## src/rtl/multiplexor_n_reg.sv

```systemverilog
// Registered N-channel mux with explicit-select or round-robin grant and valid/ready on every side.
// Define MULTIPLEXOR_N_LOCK_EN to add lockIn (burst ownership of the current channel in round-robin mode).
module multiplexor_n_reg #(
   parameter int BITS    = 32,
   parameter int CANALES = 4,
   parameter int SELW    = $clog2(CANALES)
) (
   input  logic                    clk,
   input  logic                    rst_n,
   input  logic [CANALES*BITS-1:0] datoIn,
   input  logic [CANALES-1:0]      validIn,
   output logic [CANALES-1:0]      readyIn,
   input  logic                    modo,
   input  logic [SELW-1:0]         selDato,
`ifdef MULTIPLEXOR_N_LOCK_EN
   input  logic                    lockIn,
`endif
   output logic [BITS-1:0]         datoOutput,
   output logic                    validOut,
   input  logic                    readyOut,
   output logic [SELW-1:0]         canalOut
);

   localparam int NPOW = 1 << SELW;

   // channels padded to a power of two; padding never holds a valid word
   logic [BITS-1:0] canal [NPOW];
   logic [NPOW-1:0] vext;
   logic [NPOW-1:0] oh;
   logic [SELW-1:0] ptr;
   logic [SELW-1:0] gnt;
   logic [SELW-1:0] nxt;
   logic            gntv;
   logic            acc;
   logic            xfer;
   logic            locked;

   for (genvar g = 0; g < NPOW; g++) begin : g_canal
      if (g < CANALES) begin : g_real
         assign canal[g] = datoIn[g*BITS +: BITS];
      end else begin : g_pad
         assign canal[g] = '0;
      end
   end

   assign vext = NPOW'(validIn);

`ifdef MULTIPLEXOR_N_LOCK_EN
   assign locked = modo && lockIn && validOut;
`else
   assign locked = 1'b0;
`endif

   always_comb begin : arb
      logic [SELW:0] sum;
      gnt  = '0;
      gntv = 1'b0;
      sum  = '0;
      if (!modo) begin
         gnt  = selDato;
         gntv = vext[selDato];
      end else if (locked) begin
         gnt  = canalOut;
         gntv = vext[canalOut];
      end else begin
         // scan backwards so the entry closest to ptr wins
         for (int k = CANALES - 1; k >= 0; k--) begin
            sum = {1'b0, ptr} + (SELW+1)'(k);
            if (sum >= (SELW+1)'(CANALES))
               sum = sum - (SELW+1)'(CANALES);
            if (vext[sum[SELW-1:0]]) begin
               gnt  = sum[SELW-1:0];
               gntv = 1'b1;
            end
         end
      end
   end

   assign acc  = !validOut || readyOut;
   assign xfer = gntv && acc && rst_n;
   assign oh   = NPOW'(1) << gnt;
   assign readyIn = xfer ? oh[CANALES-1:0] : '0;
   assign nxt  = (gnt == SELW'(CANALES - 1)) ? '0 : gnt + 1'b1;

   always_ff @(posedge clk or negedge rst_n) begin
      if (!rst_n) begin
         datoOutput <= '0;
         validOut   <= 1'b0;
         canalOut   <= '0;
         ptr        <= '0;
      end else if (xfer) begin
         datoOutput <= canal[gnt];
         canalOut   <= gnt;
         validOut   <= 1'b1;
         if (modo && !locked)
            ptr <= nxt;
      end else if (readyOut) begin
         validOut <= 1'b0;
      end
   end

endmodule
```

## config.mk

```make
export PLATFORM = ihp-sg13g2
export DESIGN_NAME = multiplexor_n_reg
export DESIGN_NICKNAME = d
export VERILOG_FILES = /design/src/rtl/multiplexor_n_reg.sv
export SDC_FILE = /design/constraint.sdc
export NUM_CORES = 1
export LEC_CHECK = 0
export ABC_AREA = 1
export BUFFER_PORTS_ARGS = -buffer_cell sg13g2_buf_2
export CAP_MARGIN = 5
export CORE_MARGIN = 35
export CORE_UTILIZATION = 35
export DETAILED_ROUTE_END_ITERATION = 10
export PLACE_DENSITY_LB_ADDON = 0.15
export SETUP_SLACK_MARGIN = 0.5
export SYNTH_ARGS = -nofsm -noshare
export SYNTH_HDL_FRONTEND = slang
export SYNTH_SLANG_ARGS = --single-unit
```

## constraint.sdc

```tcl
create_clock -name clk -period 2.8 [get_ports clk]
set_clock_uncertainty 0.2 [all_clocks]
set_input_delay 0 -clock clk [delete_from_list [all_inputs] [get_ports clk]]
set_output_delay 0 -clock clk [all_outputs]
set_load 0.05 [all_outputs]
```

## ihp-sg13g2_excerpts/config.mk

```make
# Excerpt of ihp-sg13g2/config.mk
# The design's config.mk overrides what is set with ?=.
export DONT_USE_CELLS += \
sg13g2_lgcp_1 \
sg13g2_sighold \
sg13g2_slgcp_1 \
sg13g2_dfrbp_2
export MIN_ROUTING_LAYER    ?= Metal2
export MAX_ROUTING_LAYER    ?= Metal5
```

## ihp-sg13g2_excerpts/tech.lef

```lef
# Excerpt of ihp-sg13g2/lef/sg13g2_tech.lef
LAYER Metal2
  TYPE ROUTING ;
  DIRECTION VERTICAL ;
  PITCH 0.48 ;
  WIDTH 0.20 ;
END Metal2
LAYER Metal3
  TYPE ROUTING ;
  DIRECTION HORIZONTAL ;
  PITCH 0.42 ;
  WIDTH 0.20 ;
END Metal3
LAYER Metal4
  TYPE ROUTING ;
  DIRECTION VERTICAL ;
  PITCH 0.48 ;
  WIDTH 0.20 ;
END Metal4
LAYER Metal5
  TYPE ROUTING ;
  DIRECTION HORIZONTAL ;
  PITCH 0.42 ;
  WIDTH 0.20 ;
END Metal5
# Excerpt of ihp-sg13g2/lef/sg13g2_stdcell.lef
SITE CoreSite
  CLASS CORE ;
  SIZE 0.48 BY 3.78 ;
END CoreSite
```

## ihp-sg13g2_excerpts/setRC.tcl

```tcl
# Excerpt of ihp-sg13g2/setRC.tcl
# Resistance in kohm and capacitance in pF, per um of wire. Final timing uses extracted values instead.
set_layer_rc -layer Metal2 -resistance 2.53519E-03 -capacitance 1.69121E-04
set_layer_rc -layer Metal3 -resistance 1.54329E-03 -capacitance 1.82832E-04
set_layer_rc -layer Metal4 -resistance 6.31424E-04 -capacitance 1.66454E-04
set_layer_rc -layer Metal5 -resistance 6.84051E-04 -capacitance 8.57431E-05
set_wire_rc -signal -resistance 2.07259E-03 -capacitance 1.73072E-04
set_wire_rc -clock -resistance 2.48603E-03 -capacitance 1.44812E-04
```

## ihp-sg13g2_excerpts/cells.lib

```liberty
/* An excerpt, not the whole library; the values are those that the flow read. Cells: for some kinds
   of gate, the type with the most total area after synthesis of run 1. Some cells of the worst
   setup path after synthesis of run 1 are included. Delay tables are given for some arcs of that
   path, cut to the rows and columns near its slews and loads. Further tables are examples, with
   their first few index points only. Other cells, attributes and tables are omitted. */
/* ihp-sg13g2/lib/sg13g2_stdcell_typ_1p20V_25C.lib */
library (sg13g2_stdcell_typ_1p20V_25C) {
  delay_model : table_lookup;
  capacitive_load_unit (1,pf);
  leakage_power_unit : "1pW";
  time_unit : "1ns";
  voltage_unit : "1V";
  input_threshold_pct_fall : 50;
  input_threshold_pct_rise : 50;
  nom_temperature : 25;
  nom_voltage : 1.2;
  output_threshold_pct_fall : 50;
  output_threshold_pct_rise : 50;
  slew_lower_threshold_pct_fall : 20;
  slew_lower_threshold_pct_rise : 20;
  slew_upper_threshold_pct_fall : 80;
  slew_upper_threshold_pct_rise : 80;
  operating_conditions (sg13g2_stdcell_typ_1p20V_25C) {
    process : 1;
    temperature : 25;
    voltage : 1.2;
  }
  lu_table_template (TIMING_DELAY_7x7ds1) {
    variable_1 : input_net_transition;
    variable_2 : total_output_net_capacitance;
  }
  power_lut_template (passive_POWER_7x1ds1) {
    variable_1 : input_transition_time;
  }
  cell (sg13g2_buf_8) {
    area : 23.5872;
    pin (X) {
      direction : "output";
      function : "A";
      timing () {
        related_pin : "A";
        timing_sense : positive_unate;
        timing_type : combinational;
        cell_fall (TIMING_DELAY_7x7ds1) {
          index_1 ("0.0186, 0.0966");
          index_2 ("0.001, 0.1872");
          values ( \
            "0.0630408, 0.128584", \
            "0.100198, 0.166951" \
          );
        }
      }
    }
    pin (A) {
      direction : "input";
      capacitance : 0.00856578;
    }
  }
  cell (sg13g2_dfrbpq_1) {
    area : 48.9888;
    cell_leakage_power : 510.516;
    pin (Q) {
      direction : "output";
      function : "IQ";
      timing () {
        related_pin : "CLK";
        timing_sense : non_unate;
        timing_type : rising_edge;
        cell_rise (TIMING_DELAY_7x7ds1) {
          index_1 ("0.0186, 0.0966, 0.174");
          index_2 ("0.001, 0.0234");
          values ( \
            "0.156312, 0.221556", \
            "0.193883, 0.259702", \
            "0.219552, 0.28525" \
          );
        }
      }
    }
    pin (CLK) {
      direction : "input";
      capacitance : 0.00276968;
      internal_power () {
        rise_power (passive_POWER_7x1ds1) {
          index_1 ("0.0186, 0.0966, 0.174");
          values ( \
            "0.0110468, 0.0106605, 0.0106869" \
          );
        }
      }
    }
    pin (D) {
      direction : "input";
      capacitance : 0.00141962;
    }
    pin (RESET_B) {
      direction : "input";
      capacitance : 0.00508666;
    }
    ff (IQ,IQN) {
      clear : "RESET_B'";
      clocked_on : "CLK";
      next_state : "D";
    }
  }
  cell (sg13g2_nand2_2) {
    area : 10.8864;
    pin (Y) {
      direction : "output";
      function : "!(A*B)";
      timing () {
        related_pin : "A";
        timing_sense : negative_unate;
        timing_type : combinational;
        cell_rise (TIMING_DELAY_7x7ds1) {
          index_1 ("0.0186, 0.0966");
          index_2 ("0.001, 0.0468");
          values ( \
            "0.0204448, 0.0866931", \
            "0.0389719, 0.129352" \
          );
        }
      }
    }
    pin (A) {
      direction : "input";
      capacitance : 0.00559162;
    }
    pin (B) {
      direction : "input";
      capacitance : 0.00571313;
    }
  }
  cell (sg13g2_nand3_1) {
    area : 9.072;
    cell_leakage_power : 87.1848;
    pin (Y) {
      direction : "output";
      function : "!(A*B*C)";
    }
    pin (A) {
      direction : "input";
      capacitance : 0.00287977;
    }
    pin (B) {
      direction : "input";
      capacitance : 0.00300949;
    }
    pin (C) {
      direction : "input";
      capacitance : 0.00297917;
    }
  }
  cell (sg13g2_nor2_2) {
    area : 10.8864;
    pin (Y) {
      direction : "output";
      function : "!(A+B)";
      timing () {
        related_pin : "A";
        timing_sense : negative_unate;
        timing_type : combinational;
        cell_fall (TIMING_DELAY_7x7ds1) {
          index_1 ("0.0966, 0.174, 0.3294");
          index_2 ("0.001, 0.0234, 0.039");
          values ( \
            "0.0488899, 0.091966, 0.11369", \
            "0.0630889, 0.119788, 0.147083", \
            "0.0821447, 0.160538, 0.196736" \
          );
        }
      }
    }
    pin (A) {
      direction : "input";
      capacitance : 0.00580332;
    }
    pin (B) {
      direction : "input";
      capacitance : 0.00560432;
    }
  }
  cell (sg13g2_nor2b_1) {
    area : 9.072;
    cell_leakage_power : 130.258;
    pin (Y) {
      direction : "output";
      function : "!(A+!B_N)";
    }
    pin (A) {
      direction : "input";
      capacitance : 0.00292348;
    }
    pin (B_N) {
      direction : "input";
      capacitance : 0.00226593;
    }
  }
}
```

=== Yosys cells after proc, flatten, opt, wreduce, memory -nomap -nowiden ===
Index checks and enable logic that the tools add are counted.

* $add $sub $neg: 8
* $lt $le $gt $ge: 10
* Eq/ne operators: 1
* Shift-type cells: 1
* Muxes and demuxes: 35
* Bitwise gates (word level): 1
* Reductions and logical operators: 6

{| class="wikitable"
|+ Operators with widths
! kind !! number
|-
| binary-select mux 32 bit (select 2 bit) || 1
|-
| two-way mux 32 bit || 2
|-
| two-way mux 2 bit || 14
|-
| less-than comparator 2 x 3 -> 1 bit (second input constant) || 5
|-
| greater-or-equal comparator 3 bit (second input constant) || 4
|-
| two-way mux 1 bit || 12
|-
| binary-select mux 1 bit (select 2 bit) || 5
|-
| subtractor 2 x 1 -> 2 bit (second input constant) || 4
|-
| adder 2 x 2 -> 3 bit (second input constant) || 2
|-
| two-way mux 4 bit || 1
|-
| << shifter 1 x 2 -> 4 bit (first input constant) || 1
|-
| adder 2 x 1 -> 3 bit (second input constant) || 1
|-
| greater-or-equal comparator 2 x 3 -> 1 bit (second input constant) || 1
|-
| inverter 2 -> 3 bit || 1
|-
| adder 2 x 1 -> 2 bit (second input constant) || 1
|-
| == test 2 bit (second input constant) || 1
|-
| logical AND 1 bit || 2
|-
| AND reduction 2 bit || 1
|-
| nonzero test 2 bit || 1
|-
| zero test 1 bit || 1
|-
| logical OR 1 bit || 1
|}

* Register bits: 37
* Bits of input ports: 138
* Output and inout port bits: 39
* Word-level logic and storage cells: 66

=== Longest topological paths before layout ===
Gate-level depths: netlist of run 1.

* Word-level depth: 15
* Depth in mapped cells: 18
* Gate-level depth less buffers: 14

=== Worst setup path before layout of run 1 ===
OpenSTA, ideal clock, no wires.

* Path kind: reg-to-output
* From: register ptr[0]
* To: output readyIn[2]
* Data arrival time: 1.372 ns
* Required time: 2.600 ns
* Path slack: 1.228 ns
* Cell stages (with the launch flop): 13
* Path buffers: 3
* Cells stage by stage: dfrbpq_1 > buf_8 > xor2_1 > nor2_2 > nor2_2 > nand2_2 > nand3_1 > nand3_1 > buf_8 > nand2_2 > buf_8 > nand2_2 > nor2_1

* Cells in the longest elaborated chain, start to end: 14
* Elaborated cells on any way between the ends: 41
* Those cells by class: add/sub (7); order compare (4); shift (1); mux (27); reduce/logical (2)

{| class="wikitable"
|+ Ends and longest elaborated chain
! item !! line !! RTL
|-
| start, declared || 30 || <nowiki>logic [SELW-1:0] ptr;</nowiki>
|-
| start signal, assigned || 96 || <nowiki>ptr <= nxt;</nowiki>
|-
| adder 2 x 2 -> 3 bit || 68 || <nowiki>sum = {1'b0, ptr} + (SELW+1)'(k);</nowiki>
|-
| greater-or-equal comparator 3 bit / subtractor 2 x 1 -> 2 bit (equally long branches) || 69, 70 ||
|-
| two-way mux 2 bit || 69 || <nowiki>if (sum >= (SELW+1)'(CANALES))</nowiki>
|-
| two-way mux 2 bit || 59 || <nowiki>if (!modo) begin</nowiki>
|-
| binary-select mux 1 bit (select 2 bit) || 71 || <nowiki>if (vext[sum[SELW-1:0]]) begin</nowiki>
|-
| two-way mux 1 bit (implied by the code) || 71 ||
|-
| two-way mux 1 bit (4 in a row) || 71 ||
|-
| two-way mux 1 bit || 59 ||
|-
| logical AND 1 bit (2 in a row) || 80 || <nowiki>assign xfer = gntv && acc && rst_n;</nowiki>
|-
| two-way mux 4 bit (*) || 82 || <nowiki>assign readyIn = xfer ? oh[CANALES-1:0] : '0;</nowiki>
|-
| end, declared || 12 || <nowiki>output logic [CANALES-1:0] readyIn,</nowiki>
|}

Mark *: on every way between the ends. The rest lies on a longest branch, timed or not. The select of a mux whose other input is x is not followed.

=== Final worst setup path of run 1 ===
* From: register ptr[0]
* To: register datoOutput[31]

* Cells in the longest elaborated chain, start to end: 15
* Elaborated cells on any way between the ends: 43
* Those cells by class: add/sub (7); order compare (4); mux (29); bitwise (1); reduce/logical (2)

{| class="wikitable"
|+ Ends and longest elaborated chain
! item !! line !! RTL
|-
| adder 2 x 2 -> 3 bit || 68 ||
|-
| greater-or-equal comparator 3 bit / subtractor 2 x 1 -> 2 bit (equally long branches) || 69, 70 ||
|-
| two-way mux 2 bit || 69 ||
|-
| two-way mux 2 bit || 59 ||
|-
| binary-select mux 1 bit (select 2 bit) || 71 ||
|-
| two-way mux 1 bit (implied by the code) || 71 ||
|-
| two-way mux 2 bit (4 in a row) || 71 ||
|-
| two-way mux 2 bit || 59 ||
|-
| inverter 2 -> 3 bit (implied by the code) || 92 || <nowiki>datoOutput <= canal[gnt];</nowiki>
|-
| binary-select mux 32 bit (select 2 bit) || 92 ||
|-
| two-way mux 32 bit (implied by the code) (2 in a row) || 92 ||
|-
| end signal, assigned || 92 ||
|-
| end, declared || 18 || <nowiki>output logic [BITS-1:0] datoOutput,</nowiki>
|}

Several ways; a longest one is shown, not always the timed one. The select of a mux whose other input is x is not followed.
A chain may end at the register's enable or synchronous reset.

=== The excerpt's cells in the synthesized netlist of run 1 ===
{| class="wikitable"
|+ Cells by type
! cell !! number !! total area (µm²)
|-
| dfrbpq_1 || 37 || 1812.6
|-
| nand3_1 || 80 || 725.8
|-
| nor2b_1 || 52 || 471.7
|-
| buf_8 || 7 || 165.1
|-
| nand2_2 || 9 || 98.0
|-
| nor2_2 || 9 || 98.0
|-
| types not in the excerpt (17) || 257 || 2219.0
|-
| total || 451 || 5590.2
|}

=== Cell delays on the worst setup path before layout of run 1 ===
OpenSTA, ideal clock, no wires.

* Path kind: reg-to-output
* Launch clock arrival: 0.0000 ns

{| class="wikitable"
|+ Arc by arc
! cell !! timing arc !! edge in and out !! input slew (ns) !! fanout !! load capacitance (pF) !! arc delay (ns) !! output arrival (ns)
|-
| dfrbpq_1 || CLK to Q || rise to rise || 0.0000 || 1 || 0.0087 || 0.1698 || 0.1698
|-
| buf_8 || A to X || rise to rise || 0.0467 || 10 || 0.0469 || 0.0876 || 0.2573
|-
| xor2_1 || A to X || rise to rise || 0.0377 || 2 || 0.0088 || 0.1272 || 0.3845
|-
| nor2_2 || A to Y || rise to fall || 0.1009 || 2 || 0.0085 || 0.0644 || 0.4489
|-
| nor2_2 || B to Y || fall to rise || 0.0402 || 1 || 0.0057 || 0.0518 || 0.5007
|-
| nand2_2 || A to Y || rise to fall || 0.0453 || 2 || 0.0057 || 0.0459 || 0.5467
|-
| nand3_1 || A to Y || fall to rise || 0.0344 || 1 || 0.0031 || 0.0368 || 0.5835
|-
| nand3_1 || B to Y || rise to fall || 0.0334 || 1 || 0.0084 || 0.1036 || 0.6871
|-
| buf_8 || A to X || fall to fall || 0.0938 || 10 || 0.0280 || 0.1086 || 0.7957
|-
| nand2_2 || A to Y || fall to rise || 0.0285 || 3 || 0.0171 || 0.0471 || 0.8428
|-
| buf_8 || A to X || rise to rise || 0.0532 || 10 || 0.0445 || 0.0898 || 0.9325
|-
| nand2_2 || A to Y || rise to fall || 0.0368 || 8 || 0.0246 || 0.0870 || 1.0195
|-
| nor2_1 || B to Y || fall to rise || 0.0876 || 1 || 0.0500 || 0.3527 || 1.3722
|}

* Data arrival time: 1.3722 ns
* Required time: 2.6000 ns
* Path slack: 1.2278 ns

==> results of run 1 <==
==> worst min-delay path, cell delays in order <==
cell and delay (ns):
buf_2 0.07, a21oi_1 0.09, a21oi_1 0.07, nand3_1 0.07, nor2_1 0.09, nand2_1 0.06, o21ai_1 0.04
==> per-layer routing <==
layer	vias to the layer above	routed length, µm
Metal3	231	9200
Metal2	2052	12600
Metal5	-	0
Metal4	0	2310
Metal1	2235	-
==> timing repair <==
| item | CTS | global route |
|---|---|---|
| setup buffers | 1 | 11 |
| hold buffers | 128 | 0 |
| hold endpoints to repair | 41 | 0 |
| gates cloned | 0 | 0 |
| pin swaps | 1 | 1 |
| resized for setup | 1 | 6 |
| setup endpoints to repair | 2 | 16 |
==> flip-flops by register name, summed over array words and instances (netlist names) <==
signal	count
ptr	2
validOut	1
canalOut	2
datoOutput	32
==> cell usage in the layout (no fill, tap or decap) <==
| master | n |
|---|---|
| buf_2 | 179 |
| dlygate4sd3_1 | 128 |
| nand3_1 | 80 |
| buf_1 | 70 |
| nand4_1 | 54 |
| nor2b_1 | 51 |
| nor2_1 | 45 |
| dfrbpq_1 | 36 |
| nand2b_1 | 34 |
| inv_1 | 33 |
| o21ai_1 | 23 |
| nand2_1 | 20 |
| buf_4 | 10 |
| nand2_2 | 9 |
| nor2_2 | 9 |
| nor2b_2 | 7 |
| a21oi_1 | 3 |
| inv_4 | 1 |
| and2_1 | 1 |
| inv_2 | 1 |
| xnor2_1 | 1 |
| xor2_1 | 1 |
| nor3_1 | 1 |
| a21oi_2 | 1 |
| dfrbpq_2 | 1 |
==> final cells by class <==
type | count | area, µm²
Multi-Input combinational cell | 340 | 3140
Sequential cell | 37 | 1810
Inverter | 32 | 181
Timing Repair Buffer | 378 | 4240
Clock buffer | 9 | 131
Clock inverter | 3 | 16.3
Fill cell | 820 | 5750
==> worst max-delay path by stage <==
stage	startpoint	end	slack, ns	cells after the start
2_1_floorplan	ptr[0]	readyIn[2]	1.23	12
3_3_place_gp	ptr[0]	datoOutput[18]	0.69	14
3_5_place_dp	ptr[0]	datoOutput[19]	0.64	17
4_1_cts	ptr[0]	datoOutput[9]	0.53	14
5_1_grt	ptr[0]	datoOutput[31]	0.51	18
6_report	ptr[0]	datoOutput[31]	0.63	18
==> cells by family (layout without fill, tap and decap cells) <==
logic type / after synthesis / count (layout) / share of synthesized area [%]
buffers and inverters: 74 / 422 / 11.6
AOI/OAI and AO/OA: 27 / 27 / 4.38
xor gates and xnor gates: 2 / 2 / 0.519
and+or+nand+nor: 311 / 311 / 51.1
DFF: 37 / 37 / 32.4
==> per-stage QoR <==
step                      total power (µW)  worst slack, ns  utilization (%)  std cells
final                                 3370            0.634             62.3        799
after CTS                             3340            0.534             61.7        788
after floorplan                       2500             1.23                -        451
after global routing                  3580            0.508             62.3        799
after detailed placement              2960            0.637             47.0        647
after global placement                2930            0.692             47.0        647
==> power by group through the flow <==
| stage | clock (µW) | combinational, µW | sequential, µW |
|---|---|---|---|
| CTS | 262 | 1940 | 1140 |
| finish | 255 | 1980 | 1140 |
| global placement | 0 | 1790 | 1140 |
| floorplan | 0 | 979 | 1520 |
| global route | 285 | 2140 | 1160 |
| detailed placement | 0 | 1810 | 1140 |
==> metrics.cfg, run 1 <==
[status]
status = completed

[power_and_ir_drop]
power_density_nw_per_um2 = 354
internal_power_uw = 1940
p_leak_uw = 0.443
ir_drop_mv = 4.68
seqPwrFrac_pct = 33.8
p_sw_uw = 1430
pwr-share-comb_pct = 58.6
clockPowerShare_pct = 7.6
p_sw_share_pct = 42.4

[worst_hold_path]
hold_path_class = in2reg
min_to = ptr[1]
hp-start = validIn[1]
hold_depth = 7

[global_routing]
overflow = 0
antenna_found_initial = 0
grt_max_degree = 9
track_usage_pct = 8.10
use_metal4_pct = 1.70
grt_first_pass_wirelength_um = 34600
busiest_layer = Metal2
grt_util_metal2_pct = 20.9
grt_pass1_vias = 4523
use_metal3_pct = 11.0

[logic_synthesis]
ys_ff_latch = 37
yosysSeqAreaShare_pct = 32.4
avgSynthCellArea_um2 = 12.4
yosysMostFrequentCell = nand3_1
yosys.area.top_type = dfrbpq_1
synth_common_cells = nand3_1, nand4_1, nor2b_1
yosys_warnings = 1
ys_top_cells_by_area = dfrbpq_1, nand3_1, nand4_1
synthCells = 451
syn-cell-area_um2 = 5590
ys_types = 23
synth_nets = 589
synth_ff_type = dfrbpq_1
synth_top_area_share_pct = 32.4

[clocking]
cts_made_buffers = 9
clock_latency_ns = 0.23
cts.clk_slew.worst_paths_ns = 0.04
cts_tree = done
cts.sinks = 37
htreeDepth = 3
cts_root_buf = buf_4
clock_path_buffers = 2

[detailed_routing]
viasPerCell = 5.65
via_count = 4518
drtIter0Drc = 392
wl_per_cell_um = 30.2
ant_nets = 0
drt-total-wl_um = 24100
drc_errors = 0
dr.pass1.iters = 4

[timing]
setup_viol = 0
whs_ns = 0.0920
relSlewSlack_pct = 90.6
tightest_slew_ns = 0.234
max_freq_ghz = 0.462
fanout_violations = 0
fin_crit_sh_pct = 77.4
slew_violations = 0
finalCriticalPeriod_ns = 2.17
rsz0062_at_grt = no
hold_violations = 0
tns_ns = 0

[critical_path]
critPathMaxStageDelay_ns = 0.38
slowest_stage = dlygate4sd3_1
r2r_end = datoOutput[31]
crit_buf_inv = 6
r2r_start = ptr[0]
crit_family = buffers and inverters
cp.arrival_ns = 2.08
crit_path_start_kind = register
critPathMaxFanout = 7
worstSetupPathType = reg2reg
required_ns = 2.72
crit_path_end_kind = register
r2r_slack_ns = 0.63
worstPathCellList = buf_2, inv_4, nand2_2, nand2_2, inv_1, nor2_2, nor2_2, nand2_1, nand2_1, nand3_1, nand2_2, buf_1, buf_1, nand3_1, nand3_1, dlygate4sd3_1, nor2b_1, nor2b_1
r2r_cells = 18

[floorplan]
die_h_um = 196
core_area_um2 = 15300
die_x_um = 196
nWellTaps = 0
dieArea_um2 = 38600
start_util_pct = 36.6
rows = 32
ioPinCount = 177

[run]
cap_violations = 0

[cells_and_area]
diodes = 0
final_area_um2 = 9520
area_delta_synth_final_pct = 70.3
nets = 936
drive_gt1_share_pct = 27.3

[place]
globalplace.congestion = 0.566
dp_hpwl_um = 17900
placed_area_um2 = 7170
io_buffers = 176

No activity file was read; power rests on OpenSTA's default activity.
==> run 2, diff against run 1 <==
--- a/config.mk
+++ b/config.mk
@@ -5,7 +5,7 @@
 export SDC_FILE = /design/constraint.sdc
 export NUM_CORES = 1
 export LEC_CHECK = 0
-export ABC_AREA = 1
+export ABC_AREA = 0
 export BUFFER_PORTS_ARGS = -buffer_cell sg13g2_buf_2
 export CAP_MARGIN = 5
 export CORE_MARGIN = 35
==> constraint.sdc (replaced) <==
create_clock -name clk -period 1.7 [get_ports clk]
set_clock_uncertainty 0.2 [all_clocks]
set_input_delay 0 -clock clk [delete_from_list [all_inputs] [get_ports clk]]
set_output_delay 0 -clock clk [all_outputs]
set_load 0.05 [all_outputs]
==> run 2 against run 1 <==
Compared with the run above: wire length down 1.2%; global-route usage fell by 1.2 points; cell area grew 9.0%; clock power increased to 2.5 times the previous value; clock-buffer cell count unchanged; critical path depth decreased by 9; non-clock buffer count decreased by 51; worst hold slack got worse by 0.084 ns; setup slack got worse by 0.51 ns; cell count decreased by 1.5%; combinational power up 32%; critical path type is now reg2out; highest routed layer unchanged.
==> metrics.cfg, run 2 <==
[status]
status = completed  ; unchanged

[timing]
tns_ns = 0  ; unchanged
fanout_violations = 0  ; unchanged
finalCriticalPeriod_ns = 1.58
hold_violations = 0  ; unchanged
tightest_slew_ns = 0.269  ; was 0.234 ns
rsz0062_at_grt = yes  ; was no
worst_slack_ns = 0.122  ; was 0.634 ns
fin_crit_sh_pct = 92.8
slew_violations = 0  ; unchanged
relSlewSlack_pct = 89.3  ; was 90.6%
max_freq_ghz = 0.634
setup_viol = 0  ; unchanged

[detailed_routing]
via_count = 4531  ; was 4518
wl_metal4_um = 616  ; was 2310 µm
ant_nets = 0  ; unchanged
drc_errors = 0  ; unchanged
wl_per_cell_um = 30.3  ; was 30.2 µm
drt-total-wl_um = 23800  ; was 24100 µm
drtIter0Drc = 276  ; was 392
route.metal3.wl_um = 10100  ; was 9200 µm
viasPerCell = 5.76  ; was 5.65
dr.pass1.iters = 4  ; unchanged
wl_metal2_um = 13100  ; was 12600 µm

[logic_synthesis]
yosysMostFrequentCell = and2_1  ; was nand3_1
synthCells = 500  ; was 451
synth_nets = 638  ; was 589
yosysSeqAreaShare_pct = 26.8  ; was 32.4%
ys_types = 26  ; was 23
ys_top_cells_by_area = dfrbpq_1, and2_1, a221oi_1  ; was dfrbpq_1, nand3_1, nand4_1
yosys.area.top_type = dfrbpq_1  ; unchanged
avgSynthCellArea_um2 = 13.5  ; was 12.4 µm²
ys_ff_latch = 37  ; unchanged
synth_ff_type = dfrbpq_1  ; unchanged
yosys_warnings = 1  ; unchanged
synth_common_cells = and2_1, nor2b_1, a221oi_1  ; was nand3_1, nand4_1, nor2b_1
synth_top_area_share_pct = 26.8  ; was 32.4%
syn-cell-area_um2 = 6760  ; was 5590 µm²

[power_and_ir_drop]
power_density_nw_per_um2 = 473  ; was 354 nW/µm²
ir_drop_mv = 20.8  ; was 4.68 mV
p_leak_uw = 0.620  ; was 0.443 µW
power_uw = 4910  ; was 3370 µW

[place]
globalplace.congestion = 0.589  ; was 0.566
dpl_worst_slack_ns = 0.0119  ; was 0.637 ns
io_buffers = 176  ; unchanged
dp_hpwl_um = 19600  ; was 17900 µm
placed_area_um2 = 8590  ; was 7170 µm²

[clocking]
cts.sinks = 37  ; unchanged
cts_tree = done  ; unchanged
cts_made_buffers = 9  ; unchanged
clock_path_buffers = 2  ; unchanged
htreeDepth = 3  ; unchanged
clock_latency_ns = 0.17  ; was 0.23 ns
cts.clk_slew.worst_paths_ns = 0.03  ; was 0.04 ns
cts_root_buf = buf_8  ; was buf_4

[global_routing]
overflow = 0  ; unchanged
antenna_found_initial = 0  ; unchanged
grt_pass1_vias = 4568  ; was 4523
track_usage_pct = 6.88  ; was 8.10%
grt_first_pass_wirelength_um = 34000  ; was 34600 µm
grt_max_degree = 9  ; unchanged

[cells_and_area]
final_area_um2 = 10400  ; was 9520 µm²
drive_gt1_share_pct = 34.3  ; was 27.3%
final_cell_mix = buf_2, and2_1, nor2b_1  ; was buf_2, dlygate4sd3_1, nand3_1
diodes = 0  ; unchanged
top_register = datoOutput  ; unchanged
largest_reg_flops = 32  ; unchanged
nets = 924  ; was 936
fillerInstances = 1098  ; was 820
top_regs = datoOutput (32), canalOut (2), ptr (2)  ; unchanged
area_delta_synth_final_pct = 53.5  ; was 70.3%
layout_commonest_cell = buf_2  ; unchanged

[worst_hold_path]
hp-start = datoIn[116]  ; was validIn[1]
hold_path_class = in2reg  ; unchanged

[critical_path]
required_ns = 1.50  ; was 2.72 ns
critPathLaunch = ptr[1]  ; was ptr[0]
r2r_end = datoOutput[11]  ; was datoOutput[31]
cp.arrival_ns = 1.38  ; was 2.08 ns
endpoint = readyIn[1]  ; was datoOutput[31]
crit_path_start_kind = register  ; unchanged
r2r_start = ptr[1]  ; was ptr[0]
crit_path_end_kind = output pin  ; was register
critPathMaxFanout = 6  ; was 7
r2r_slack_ns = 0.13  ; was 0.63 ns
r2r_cells = 10  ; was 18
worstSetupPathType = reg2out  ; was reg2reg

[floorplan]
die_x_um = 209  ; was 196 µm
nWellTaps = 0  ; unchanged
start_util_pct = 35.8  ; was 36.6%
rows = 36  ; was 32
core_area_um2 = 18900  ; was 15300 µm²
dieArea_um2 = 43700  ; was 38600 µm²
die_h_um = 209  ; was 196 µm
ioPinCount = 177  ; unchanged

[run]
cap_violations = 0  ; unchanged

-- run 2: changes by cell type after synthesis, sizes merged, moves of 9 or more --
cell,change
mux2,+36
buf,+10
o21ai,+12
and2,+133
nand4,-53
nand2,+12
a221oi,+65
nor2b,+9
nand2b,-30
nand3,-78
nor2,-50
inv,-26
-- run 2: final cells by class --
cell class              instances  area [µm²]  area share [%]
flip-flops and latches         37        1820            17.5
multi-input cells             405        4350            42.0
repair buffers                327        3940            38.0
clock inverters                 3        16.3           0.157
clock buffers                   9         212            2.05
inverters                       6        32.7           0.315
-- run 2: how the worst min path moves through the flow --
| stage | slack (ns) | depth (start not counted) | end |
|---|---|---|---|
| final | 0.008 | 5 | datoOutput[20] |
| after CTS | -0.01 | 4 | ptr[0] |
| after floorplan | -0.10 | 0 | canalOut[0] |
| after global routing | 0.02 | 5 | datoOutput[20] |
| after global placement | 0.001 | 3 | validOut |
| after detailed placement | 0.009 | 3 | validOut |
-- run 2: logic make-up after synthesis --
| logic type | count (synthesis) | synth area share [%] |
|---|---|---|
| buf+inv | 58 | 9.40 |
| flops | 37 | 26.8 |
| compound gates | 110 | 20.3 |
| xor+xnor | 1 | 0.215 |
| mux | 36 | 9.67 |
| simple gates | 258 | 33.6 |
-- run 2: stage by stage --
step,cells,hold WS [ns],utilization [%]
after global placement,713,0.000974,45.5
after global routing,787,0.0175,54.9
after floorplan,500,-0.103,-
after detailed placement,715,0.00940,45.5
after CTS,780,-0.0103,52.6
final,787,0.00760,54.9
-- run 2: worst max-delay path, stage by stage, from the launching register on --
cell and delay (ns):
dfrbpq_2 0.21, inv_1 0.06, a221oi_1 0.21, a21o_2 0.17, buf_8 0.11, buf_16 0.08, nand2_2 0.07, nor2_2 0.08
and2_2 0.12, buf_8 0.09
-- run 2: what timing repair did --
action | 4_1_cts | 5_1_grt
setup buffers | 20 | 7
hold buffers | 33 | 0
resized for setup | 74 | 42
hold endpoints to repair | 30 | 0
pin swaps | 17 | 25
setup endpoints to repair | 39 | 39
-- run 2: power breakdown --
| part | switching [µW] | internal [µW] |
|---|---|---|
| clock | 254 | 394 |
| combinational | 1350 | 1260 |
| sequential | 93.0 | 1550 |
-- run 2: layer usage --
metal / vias up / track usage (%) / share of wire (%)
Metal5: - / 0 / 0
Metal4: 0 / 0.0780 / 2.6
Metal3: 130 / 10.7 / 42
Metal2: 2040 / 17.5 / 55
Metal1: 2361 / - / -
==> run 3, diff against run 2 <==
--- a/config.mk
+++ b/config.mk
@@ -5,9 +5,8 @@
 export SDC_FILE = /design/constraint.sdc
 export NUM_CORES = 1
 export LEC_CHECK = 0
-export ABC_AREA = 0
+export ABC_AREA = 1
 export BUFFER_PORTS_ARGS = -buffer_cell sg13g2_buf_2
-export CAP_MARGIN = 5
 export CORE_MARGIN = 35
 export CORE_UTILIZATION = 35
 export DETAILED_ROUTE_END_ITERATION = 10
==> run 3 against run 2 <==
Compared with the run above: utilization is 16 points higher; register-to-register slack worse by 0.21 ns; non-clock buffer count increased by 95; sequential share of layout area shrank 0.82 points; global-route usage grew 1.7 points; die area is 12% lower; worst hold slack improved by 0.0044 ns; sequential power up 15%; critical path type is now reg2reg; flip-flop and latch count stayed put; largest power group unchanged; largest cell class is now non-clock buffers; the flow now finishes with violations (setup timing); combinational power increased by 65%.
==> metrics.cfg, run 3 (synthesis gave the netlist of run 1 again) <==
[status]
status = finished with violations  ; was completed
violations = setup timing

[timing]
relSlewSlack_pct = 91.7  ; was 89.3%
finalCriticalPeriod_ns = 1.78  ; was 1.58 ns
rsz0062_at_grt = yes  ; unchanged
worst_slack_ns = -0.0795  ; was 0.122 ns
setup_viol = 35  ; was 0
tns_ns = -1.08  ; was 0 ns
max_freq_ghz = 0.562  ; was 0.634 GHz
fanout_violations = 0  ; unchanged
fin_crit_sh_pct = 105  ; was 92.8%
slew_violations = 0  ; unchanged
tightest_slew_ns = 0.209  ; was 0.269 ns
hold_violations = 0  ; unchanged

[floorplan]
die_x_um = 196  ; was 209 µm
dieArea_um2 = 38600  ; was 43700 µm²
start_util_pct = 36.6  ; was 35.8%
rows = 32  ; was 36
nWellTaps = 0  ; unchanged
core_area_um2 = 15300  ; was 18900 µm²
ioPinCount = 177  ; unchanged
die_h_um = 196  ; was 209 µm

[global_routing]
antenna_found_initial = 0  ; unchanged
grt_pass1_vias = 4724  ; was 4568
grt_max_degree = 9  ; unchanged
track_usage_pct = 8.62  ; was 6.88%
overflow = 0  ; unchanged
grt_first_pass_wirelength_um = 36800  ; was 34000 µm

[clocking]
clock_latency_ns = 0.23  ; was 0.17 ns
cts_tree = done  ; unchanged
cts_root_buf = buf_4  ; was buf_8
cts_made_buffers = 9  ; unchanged
clock_path_buffers = 2  ; unchanged
cts.sinks = 37  ; unchanged
cts.clk_slew.worst_paths_ns = 0.05  ; was 0.03 ns
htreeDepth = 3  ; unchanged

[place]
placed_area_um2 = 7610  ; was 8590 µm²
dpl_worst_slack_ns = -0.0772  ; was 0.0119 ns
globalplace.congestion = 0.562  ; was 0.589
io_buffers = 176  ; unchanged
dp_hpwl_um = 17900  ; was 19600 µm

[detailed_routing]
drt-total-wl_um = 26400  ; was 23800 µm
ant_nets = 0  ; unchanged
wl_metal2_um = 14300  ; was 13100 µm
wl_per_cell_um = 31.3  ; was 30.3 µm
drtIter0Drc = 489  ; was 276
drc_errors = 0  ; unchanged
dr.pass1.iters = 5  ; was 4
via_count = 4950  ; was 4531
wl_metal4_um = 2510  ; was 616 µm
routed.top_layer = Metal5  ; was Metal4
viasPerCell = 5.87  ; was 5.76
route.metal3.wl_um = 9650  ; was 10100 µm

[power_and_ir_drop]
ir_drop_mv = 11.3  ; was 20.8 mV
p_leak_uw = 0.394  ; was 0.620 µW
power_density_nw_per_um2 = 611  ; was 473 nW/µm²

[critical_path]
r2r_cells = 18  ; was 10
critPathMaxFanout = 8  ; was 6
crit_family = simple AND/OR/NAND/NOR gates  ; was compound AO/OA/AOI/OAI gates
crit_path_end_kind = register  ; was output pin
r2r_end = datoOutput[16]  ; was datoOutput[11]
crit_path_start_kind = register  ; unchanged
critPathMaxStageDelay_ns = 0.26  ; was 0.21 ns
worstPathCellList = inv_4, nor2_2, nor2_2, inv_2, nor2_2, nor2_2, nand2_2, nand2_2, nand3_1, nand2_2, buf_2, buf_8, buf_1, buf_1, nand3_1, nand3_1, nor2b_1, nor2b_1  ; was inv_1, a221oi_1, a21o_2, buf_8, buf_16, nand2_2, nor2_2, and2_2, buf_8
r2r_start = ptr[0]  ; was ptr[1]
r2r_slack_ns = -0.08  ; was 0.13 ns
slowest_stage = dfrbpq_2  ; unchanged
crit_buf_inv = 6  ; was 4
cp.arrival_ns = 1.69  ; was 1.38 ns
required_ns = 1.61  ; was 1.50 ns
worstSetupPathType = reg2reg  ; was reg2out
crit_path_frequent_cell = nor2_2  ; was buf_8

[cells_and_area]
top_regs = datoOutput (32), canalOut (2), ptr (2)  ; unchanged
final_cell_mix = buf_2, dlygate4sd3_1, nand3_1  ; was buf_2, and2_1, nor2b_1
nets = 980  ; was 924
top_register = datoOutput  ; unchanged
diodes = 0  ; unchanged
final_core_util_pct = 71.1  ; was 54.9%
drive_gt1_share_pct = 36.4  ; was 34.3%
area_delta_synth_final_pct = 94.3  ; was 53.5%
layout_commonest_cell = buf_2  ; unchanged
fillerInstances = 722  ; was 1098
largest_reg_flops = 32  ; unchanged
final_area_um2 = 10900  ; was 10400 µm²

[worst_hold_path]
hold_path_class = in2reg  ; unchanged
hold_depth = 5  ; unchanged
hp-start = modo  ; was datoIn[116]
min_to = ptr[0]  ; was datoOutput[20]

[run]
cap_violations = 0  ; unchanged

run 3: worst max path at each step:
stage           start              to  slack, ns  depth (start not counted)
6_report       ptr[0]  datoOutput[16]      -0.08                         18
5_1_grt        ptr[0]  datoOutput[31]      -0.18                         17
4_1_cts        ptr[0]  datoOutput[12]      -0.04                         15
3_5_place_dp   ptr[0]   datoOutput[7]      -0.08                         14
3_3_place_gp   ptr[0]  datoOutput[18]      -0.06                         14
2_1_floorplan  ptr[0]  datoOutput[21]       0.16                         17
run 3: final cells by class:
class	count	area [µm²]	share of cell area, %
clock buffers	9	131	1.20
clock inverters	3	16.3	0.150
inverters	32	189	1.74
multi-input cells	340	3260	30.0
flip-flops and latches	37	1810	16.7
repair buffers	422	5450	50.2
run 3: worst register-to-register path, stage by stage (launching register included):
cell      delay, ns
dfrbpq_2       0.26
inv_4          0.05
nor2_2         0.08
nor2_2         0.06
inv_2          0.04
nor2_2         0.04
nor2_2         0.08
nand2_2        0.05
nand2_2        0.03
nand3_1        0.12
nand2_2        0.08
buf_2          0.10
buf_8          0.09
buf_1          0.08
buf_1          0.07
nand3_1        0.08
nand3_1        0.06
nor2b_1        0.04
nor2b_1        0.05
run 3: metrics by stage:
step / total power [µW] / hold WS, ns / cells
floorplan: 4160 / -0.103 / 451
global placement: 5210 / -0.000824 / 664
detailed placement: 5250 / 0.0203 / 664
CTS: 6260 / -0.00151 / 830
global route: 6980 / 0.0315 / 843
finish: 6630 / 0.0120 / 843
run 3: timing repair:
action / 4_1_cts / 5_1_grt
resized for setup: 48 / 47
setup endpoints to repair: 41 / 57
setup buffers: 23 / 13
hold endpoints to repair: 45 / 0
pin swaps: 30 / 39
hold buffers: 131 / 0
run 3: where the power goes:
part / internal (µW) / switching [µW]
clock network: 200 / 224
registers: 1730 / 153
logic: 2080 / 2250
run 3: layer usage:
metal   vias up  global-route usage, %
Metal5        -                      0
Metal4        6                   1.14
Metal3      349                   11.4
Metal2     2268                   23.3
Metal1     2327                      -
